[src/rtl/mash_pkg.sv]
// Shared helpers for the MASH 1-1 modulator.
// Fraction width derivation and output code type.
package mash_pkg;

    function automatic int mash_fw(input int width, input int dac_bw);
        return width - dac_bw + 2;
    endfunction

    typedef logic signed [3:0] dac_code_t;

endpackage

[src/rtl/mash_stage.sv]
// First-order error-feedback accumulator for the MASH cascade.
// Emits carry and new residue combinationally; stores residue on enable.
module mash_stage #(
    parameter int FW = 14
) (
    input  logic          clk,
    input  logic          rst,
    input  logic          en,
    input  logic [FW-1:0] addend,
    output logic          carry,
    output logic [FW-1:0] residue
);

    logic [FW-1:0] acc;
    logic [FW:0]   sum;

    assign sum     = {1'b0, acc} + {1'b0, addend};
    assign carry   = sum[FW];
    assign residue = sum[FW-1:0];

    always_ff @(posedge clk or posedge rst) begin
        if (rst) begin
            acc <= '0;
        end else if (en) begin
            acc <= residue;
        end
    end

endmodule

[src/rtl/mash_1_1.sv]
// MASH 1-1 delta-sigma modulator: wide unsigned samples in,
// narrow signed DAC codes out with 2nd-order noise shaping.
module mash_1_1
    import mash_pkg::*;
#(
    parameter int WIDTH  = 16,
    parameter int DAC_BW = 4
) (
    input  logic              aclk,
    input  logic              arst,
    input  logic [WIDTH-1:0]  s_axis_data_tdata,
    input  logic              s_axis_data_tvalid,
    output logic              s_axis_data_tready,
    output logic [DAC_BW-1:0] m_axis_data_tdata,
    output logic              m_axis_data_tvalid
);

    localparam int FW = mash_fw(WIDTH, DAC_BW);

    generate
        if (DAC_BW < 3 || DAC_BW > WIDTH - 1) begin : g_bad_param
            $error("mash_1_1: DAC_BW out of range");
        end
    endgenerate

    logic [DAC_BW-3:0] int_part;
    logic [FW-1:0]     frac_part;
    logic              accept;
    logic              c1;
    logic              c2;
    logic              c2_d;
    logic [FW-1:0]     e1;
    logic [FW-1:0]     e2;
    logic [DAC_BW:0]   y_wide;

    assign int_part  = s_axis_data_tdata[WIDTH-1:FW];
    assign frac_part = s_axis_data_tdata[FW-1:0];
    assign accept    = s_axis_data_tvalid && s_axis_data_tready;

    mash_stage #(.FW(FW)) u_stage1 (
        .clk     (aclk),
        .rst     (arst),
        .en      (accept),
        .addend  (frac_part),
        .carry   (c1),
        .residue (e1)
    );

    // Stage 2 sees this sample's stage-1 residue, not the stored one.
    mash_stage #(.FW(FW)) u_stage2 (
        .clk     (aclk),
        .rst     (arst),
        .en      (accept),
        .addend  (e1),
        .carry   (c2),
        .residue (e2)
    );

    assign y_wide = {3'b000, int_part}
                  + {{DAC_BW{1'b0}}, c1}
                  + {{DAC_BW{1'b0}}, c2}
                  - {{DAC_BW{1'b0}}, c2_d};

    always_ff @(posedge aclk or posedge arst) begin
        if (arst) begin
            s_axis_data_tready <= 1'b0;
            c2_d               <= 1'b0;
            m_axis_data_tdata  <= '0;
            m_axis_data_tvalid <= 1'b0;
        end else begin
            s_axis_data_tready <= 1'b1;
            m_axis_data_tvalid <= accept;
            if (accept) begin
                c2_d              <= c2;
                m_axis_data_tdata <= y_wide[DAC_BW-1:0];
            end
        end
    end

`ifndef SYNTHESIS
    // y stays within [I-1, I+2], so the wide sum never overflows the code.
    always_ff @(posedge aclk) begin
        if (!arst && accept) begin
            assert (y_wide[DAC_BW] == y_wide[DAC_BW-1]);
        end
    end
`endif

    logic unused_e2;
    assign unused_e2 = ^e2;

endmodule

[config.mk]
export PLATFORM = ihp-sg13g2
export DESIGN_NAME = mash_1_1
export DESIGN_NICKNAME = d
export VERILOG_FILES = /design/src/rtl/mash_pkg.sv /design/src/rtl/mash_stage.sv /design/src/rtl/mash_1_1.sv
export SDC_FILE = /design/constraint.sdc
export NUM_CORES = 1
export LEC_CHECK = 0
export BUFFER_PORTS_ARGS = -buffer_cell sg13g2_buf_2
export CAP_MARGIN = 20
export CORE_UTILIZATION = 35
export CTS_CLUSTER_DIAMETER = 30
export DETAILED_ROUTE_END_ITERATION = 10
export HOLD_SLACK_MARGIN = 0.12
export MAX_ROUTING_LAYER = Metal4
export SYNTH_ARGS = -nofsm -noshare
export SYNTH_HDL_FRONTEND = slang
export SYNTH_HIERARCHICAL = 1
export SYNTH_SLANG_ARGS = --single-unit
[constraint.sdc]
create_clock -name aclk -period 3.1 [get_ports aclk]
set_input_delay 0.62 -clock aclk [delete_from_list [all_inputs] [get_ports aclk]]
set_output_delay 0.62 -clock aclk [all_outputs]
set_load 0.02 [all_outputs]
# After elaboration in Yosys (flattened, before gate mapping)
# Cells that the tools add are included.
# word_totals
regBits,35
output_inout_bits,6
input_bits,19
elab_cells,12
# classes
n_reduce_logical,1
addsub,5
# ops
operator,n
14-bit by 14-bit adder with 15-bit output,2
3-bit by 1-bit adder with 4-bit output,1
4-bit by 1-bit subtractor with 4-bit output,1
2-bit by 1-bit adder with 3-bit output,1
1-bit logical AND,1

# Depth between registers and ports, before layout
# depth
depth_word,4
ltp_mapped,21
mapped_depth_nobuf,20

# Cells and area by module
# The synthesis kept the hierarchy.
# by_module_without_submodules
module,cells_each,area_each_um2,instances,seq_area_each_um2
mash_stage,158,2235.2,2,685.8
mash_1_1,34,633.2,1,342.9

# Least setup slack after synthesis
# No wires, ideal clock.
# synth_path
kind,input -> register
start,input s_axis_data_tdata[1]
end,register m_axis_data_tdata[2]
n_path_buf,0
path_stages,19
arrival_ps,3139
required_ps,2972
path_slack_ps,-167
cell_sequence,a22oi_1 > or2_1 > a221oi_1 > o21ai_1 > a221oi_1 > nor2_1 > xnor2_1 > nor2_1 > o21ai_1 > or2_1 > o21ai_1 > nor3_1 > o21ai_1 > a21o_1 > o21ai_1 > or2_1 > or3_2 > mux2_2 > o21ai_1
# synth_between
elab_chain_len,4
word_cells_on_any_way,5
# synth_lines
item,line_no,text
"start, declared",mash_1_1.sv:11,"input logic [WIDTH-1:0] s_axis_data_tdata,"
14-bit by 14-bit adder with 15-bit output,mash_stage.sv:17,"assign sum = {1'b0, acc} + {1'b0, addend};"
named net e1[8],mash_1_1.sv:32,logic [FW-1:0] e1;
14-bit by 14-bit adder with 15-bit output,mash_stage.sv:17,
named net c2,mash_1_1.sv:30,logic c2;
3-bit by 1-bit adder with 4-bit output,mash_1_1.sv:61,"+ {{DAC_BW{1'b0}}, c2}"
4-bit by 1-bit subtractor with 4-bit output,mash_1_1.sv:62,"- {{DAC_BW{1'b0}}, c2_d};"
"end signal, assigned",mash_1_1.sv:75,m_axis_data_tdata <= y_wide[DAC_BW-1:0];
"end, declared",mash_1_1.sv:14,"output logic [DAC_BW-1:0] m_axis_data_tdata,"
# The timed path passes the listed nets, and every way through them passes these cells.
# A chain may end at the register's enable or synchronous reset.

# Worst setup path in the final report
# layout_path
start,input s_axis_data_tdata[1]
end,register u_stage1.acc[8]
# layout_between
elab_chain_len,1
# layout_lines
item,line_no,text
14-bit by 14-bit adder with 15-bit output,mash_stage.sv:17,
"end signal, assigned",mash_stage.sv:25,acc <= residue;
"end, declared",mash_stage.sv:14,logic [FW-1:0] acc;
# Every way passes these cells.

==> Flow_metrics.wiki <==
{| class="wikitable"
! Metric !! Value
|-
| Status || finished with violations
|-
| Violated checks || setup timing
|-
| Global-route track usage on Metal3 || 0.0813
|-
| RSZ-0062 raised after global routing || true
|-
| Global-route wire length before repair || 14200 um
|-
| Number of tap instances || 0
|-
| DRT antenna net count || 0
|-
| Routed Wire Length || 9030 um
|-
| Relative area change from synthesis to final layout || 19.4%
|-
| Via count normalized by instance count || 6.02
|-
| Final setup slack of the worst path || -0.0431 ns
|-
| Synth Net Count || 354
|-
| Finish-stage setup viols || 1
|-
| Synth Area per Inst || 14.7 um^2
|-
| Max-cap violation count || 0
|-
| Post-Place Cells || 403
|-
| Worst-case clock buffer depth || 2
|-
| Effective utilization at floorplan || 0.356
|-
| Worst-path cell with the longest stage delay || sg13g2_a221oi_1
|-
| Highest Clock Rate || 0.318 GHz
|-
| GPL Wtd Cong || 0.592
|-
| Worst Setup Slack post-DPL || -0.126 ns
|-
| Number of antenna violations at the first check in global routing || 0
|-
| Port Buffer Count || 24
|-
| Data required time of the critical path || 3.22 ns
|-
| Number of cells traversed by the worst register-to-register path || 31
|-
| Metal2 GRT Util || 0.129
|-
| Largest fanout on the critical path || 3
|-
| Floorplan core area || 0.0138 mm^2
|-
| Total area of multi-input combinational cells || 0.00307 mm^2
|-
| GRT Metal4 Usage || 0
|-
| Final setup skew || 0.00525 ns
|-
| Measured slew at the worst slew-check pin || 0.240 ns
|-
| Final critical path time including I/O delays and setup || 3.14 ns
|-
| Clock net sink count || 35
|-
| Share of cells above drive strength 1 || 0.116
|-
| Ports || 25
|-
| Cell at the root of the clock tree || sg13g2_buf_4
|-
| Reg area || 0.00171 mm^2
|-
| Count of yosys warnings during synthesis || 5
|-
| Clock-pin slew reported for the worst setup and hold paths after clock tree synthesis || 0.04 ns
|-
| Number of detailed-route iterations in the first pass || 4
|-
| Total standard cell area after synthesis || 0.00493 mm^2
|-
| Max-fanout violation count || 0
|-
| Number of DRC violations after detailed routing || 0
|-
| Vias in the first global route || 2457
|-
| Start-to-end type of the worst setup path || input pin to register
|-
| Worst relative slew slack || 0.904
|-
| Average routed wire per standard cell || 20.5 um
|-
| Depth of the worst hold-timing path || 2
|-
| Total die area || 0.0236 mm^2
|-
| Final count of pins violating max slew || 0
|-
| Antenna diodes || 0
|-
| # fillers || 857
|-
| Stage delay of the slowest cell on the critical path || 0.21 ns
|-
| Global Route Usage Sum || 0.0713
|-
| Overflow left after global routing || 0
|-
| Routed vias || 2655
|-
| Rows || 31
|-
| Critical Path Start Type || input pin
|-
| Type of destination of the critical path || register
|-
| Number of H-tree branching levels || 3
|-
| Final worst path period share || 1.01
|-
| Grt peak-use layer || Metal2
|-
| Die boundary width || 154 um
|-
| Final standard cell utilization of the core || 0.425
|-
| Dominant cell type by count on the critical path || sg13g2_buf_1
|-
| HPWL reported at the end of detailed placement || 6760 um
|-
| Number of buffers inserted for hold repair after clock tree synthesis || 0
|-
| Aggregate negative setup slack || -0.0431 ns
|-
| Worst Path Arrival || 3.26 ns
|-
| Die height || 154 um
|-
| Final cell count without fillers || 441
|-
| Hold Vio Cnt, Final || 0
|-
| Post-layout nets || 457
|-
| Pin count of the biggest net entering global routing || 9
|-
| Syn Inst Count || 335
|-
| Class of the most critical hold timing path || register to register
|-
| Num CTS Buffers || 9
|-
| Worst-skew pair later-pin latency || 0.23 ns
|-
| CTS tree || built
|-
| First-iteration detailed-routing DRC count || 129
|}
[worst paths after layout]
check | slack (ns) | endpoint | start
worst max-delay path | -0.04 | u_stage1/acc[8]$_DFFE_PP0P_ | s_axis_data_tdata[1]
worst min-delay path | 0.29 | m_axis_data_tdata[2]$_DFFE_PP0P_ | m_axis_data_tdata[2]$_DFFE_PP0P_
worst max register to register | 0.14 | u_stage1/acc[8]$_DFFE_PP0P_ | u_stage1/acc[1]$_DFFE_PP0P_
worst min register to register | 0.29 | m_axis_data_tdata[2]$_DFFE_PP0P_ | m_axis_data_tdata[2]$_DFFE_PP0P_
max in group asynchronous | 1.98 | u_stage1/acc[0]$_DFFE_PP0P_ | arst
min in group asynchronous | 0.78 | m_axis_data_tdata[1]$_DFFE_PP0P_ | arst
[final cells by class]
type,count,area share
Multi-Input combinational cell,272,0.521
Sequential cell,35,0.291
Timing Repair Buffer,100,0.142
Clock buffer,9,0.0222
Inverter,19,0.0176
Clock inverter,5,0.00463
Tie cell,1,0.00123
[through the flow]
stage          hold WS (ns)  area (um^2)
2_1_floorplan         0.260         4930
3_3_place_gp          0.274         5460
3_5_place_dp          0.278         5460
4_1_cts               0.293         5620
5_1_grt               0.313         5880
6_report              0.287         5880
[what timing repair did]
| item | CTS | global route |
|---|---|---|
| gates resized for setup | 0 | 13 |
| setup buffers | 0 | 26 |
| endpoints found under the setup margin | 0 | 4 |
[per-layer routing]
metal	wire length [um]	vias up
Metal1	-	1396
Metal2	4910	1207
Metal3	3880	52
Metal4	247	0
Metal5	0	-
[critical path, delay by kind of cell]
kind            cells  cell delay [ns]
xor+xnor            1             0.11
simple gates        3             0.29
buf+inv            24             1.63
compound gates      4             0.60
[cells in the final DEF, fill, tap and decap left out]
master	instances
sg13g2_nor2_2	1
sg13g2_or3_2	1
sg13g2_buf_16	1
sg13g2_nor4_2	1
sg13g2_xnor2_1	47
sg13g2_nor4_1	3
sg13g2_buf_1	68
sg13g2_inv_1	24
sg13g2_nor3_2	2
sg13g2_o21ai_1	32
sg13g2_a221oi_1	5
sg13g2_mux2_1	18
sg13g2_xor2_1	10
sg13g2_and3_1	7
sg13g2_a21oi_1	18
sg13g2_nand2_1	29
sg13g2_nand4_1	5
sg13g2_a21o_1	13
sg13g2_nand3b_1	6
sg13g2_and2_1	7
sg13g2_tiehi	1
sg13g2_nand2_2	3
sg13g2_nor3_1	1
sg13g2_nor2_1	29
sg13g2_dfrbpq_1	35
sg13g2_buf_8	1
sg13g2_or2_1	9
sg13g2_or3_1	4
sg13g2_mux2_2	2
sg13g2_nand2b_1	5
sg13g2_nand3_1	3
sg13g2_a22oi_1	10
sg13g2_buf_2	30
sg13g2_nor2b_1	1
sg13g2_buf_4	9
[registers in the layout, summed over array words and instances, names as in the netlist]
signal / cells
u_stage1/acc: 14
m_axis_data_tdata: 4
c2_d: 1
u_stage2/acc: 14
m_axis_data_tvalid: 1
s_axis_data_tready: 1
Power is left out: the tool's default activity adds up to more than one toggle a clock period on the data nets, which glitch-free logic cannot reach.
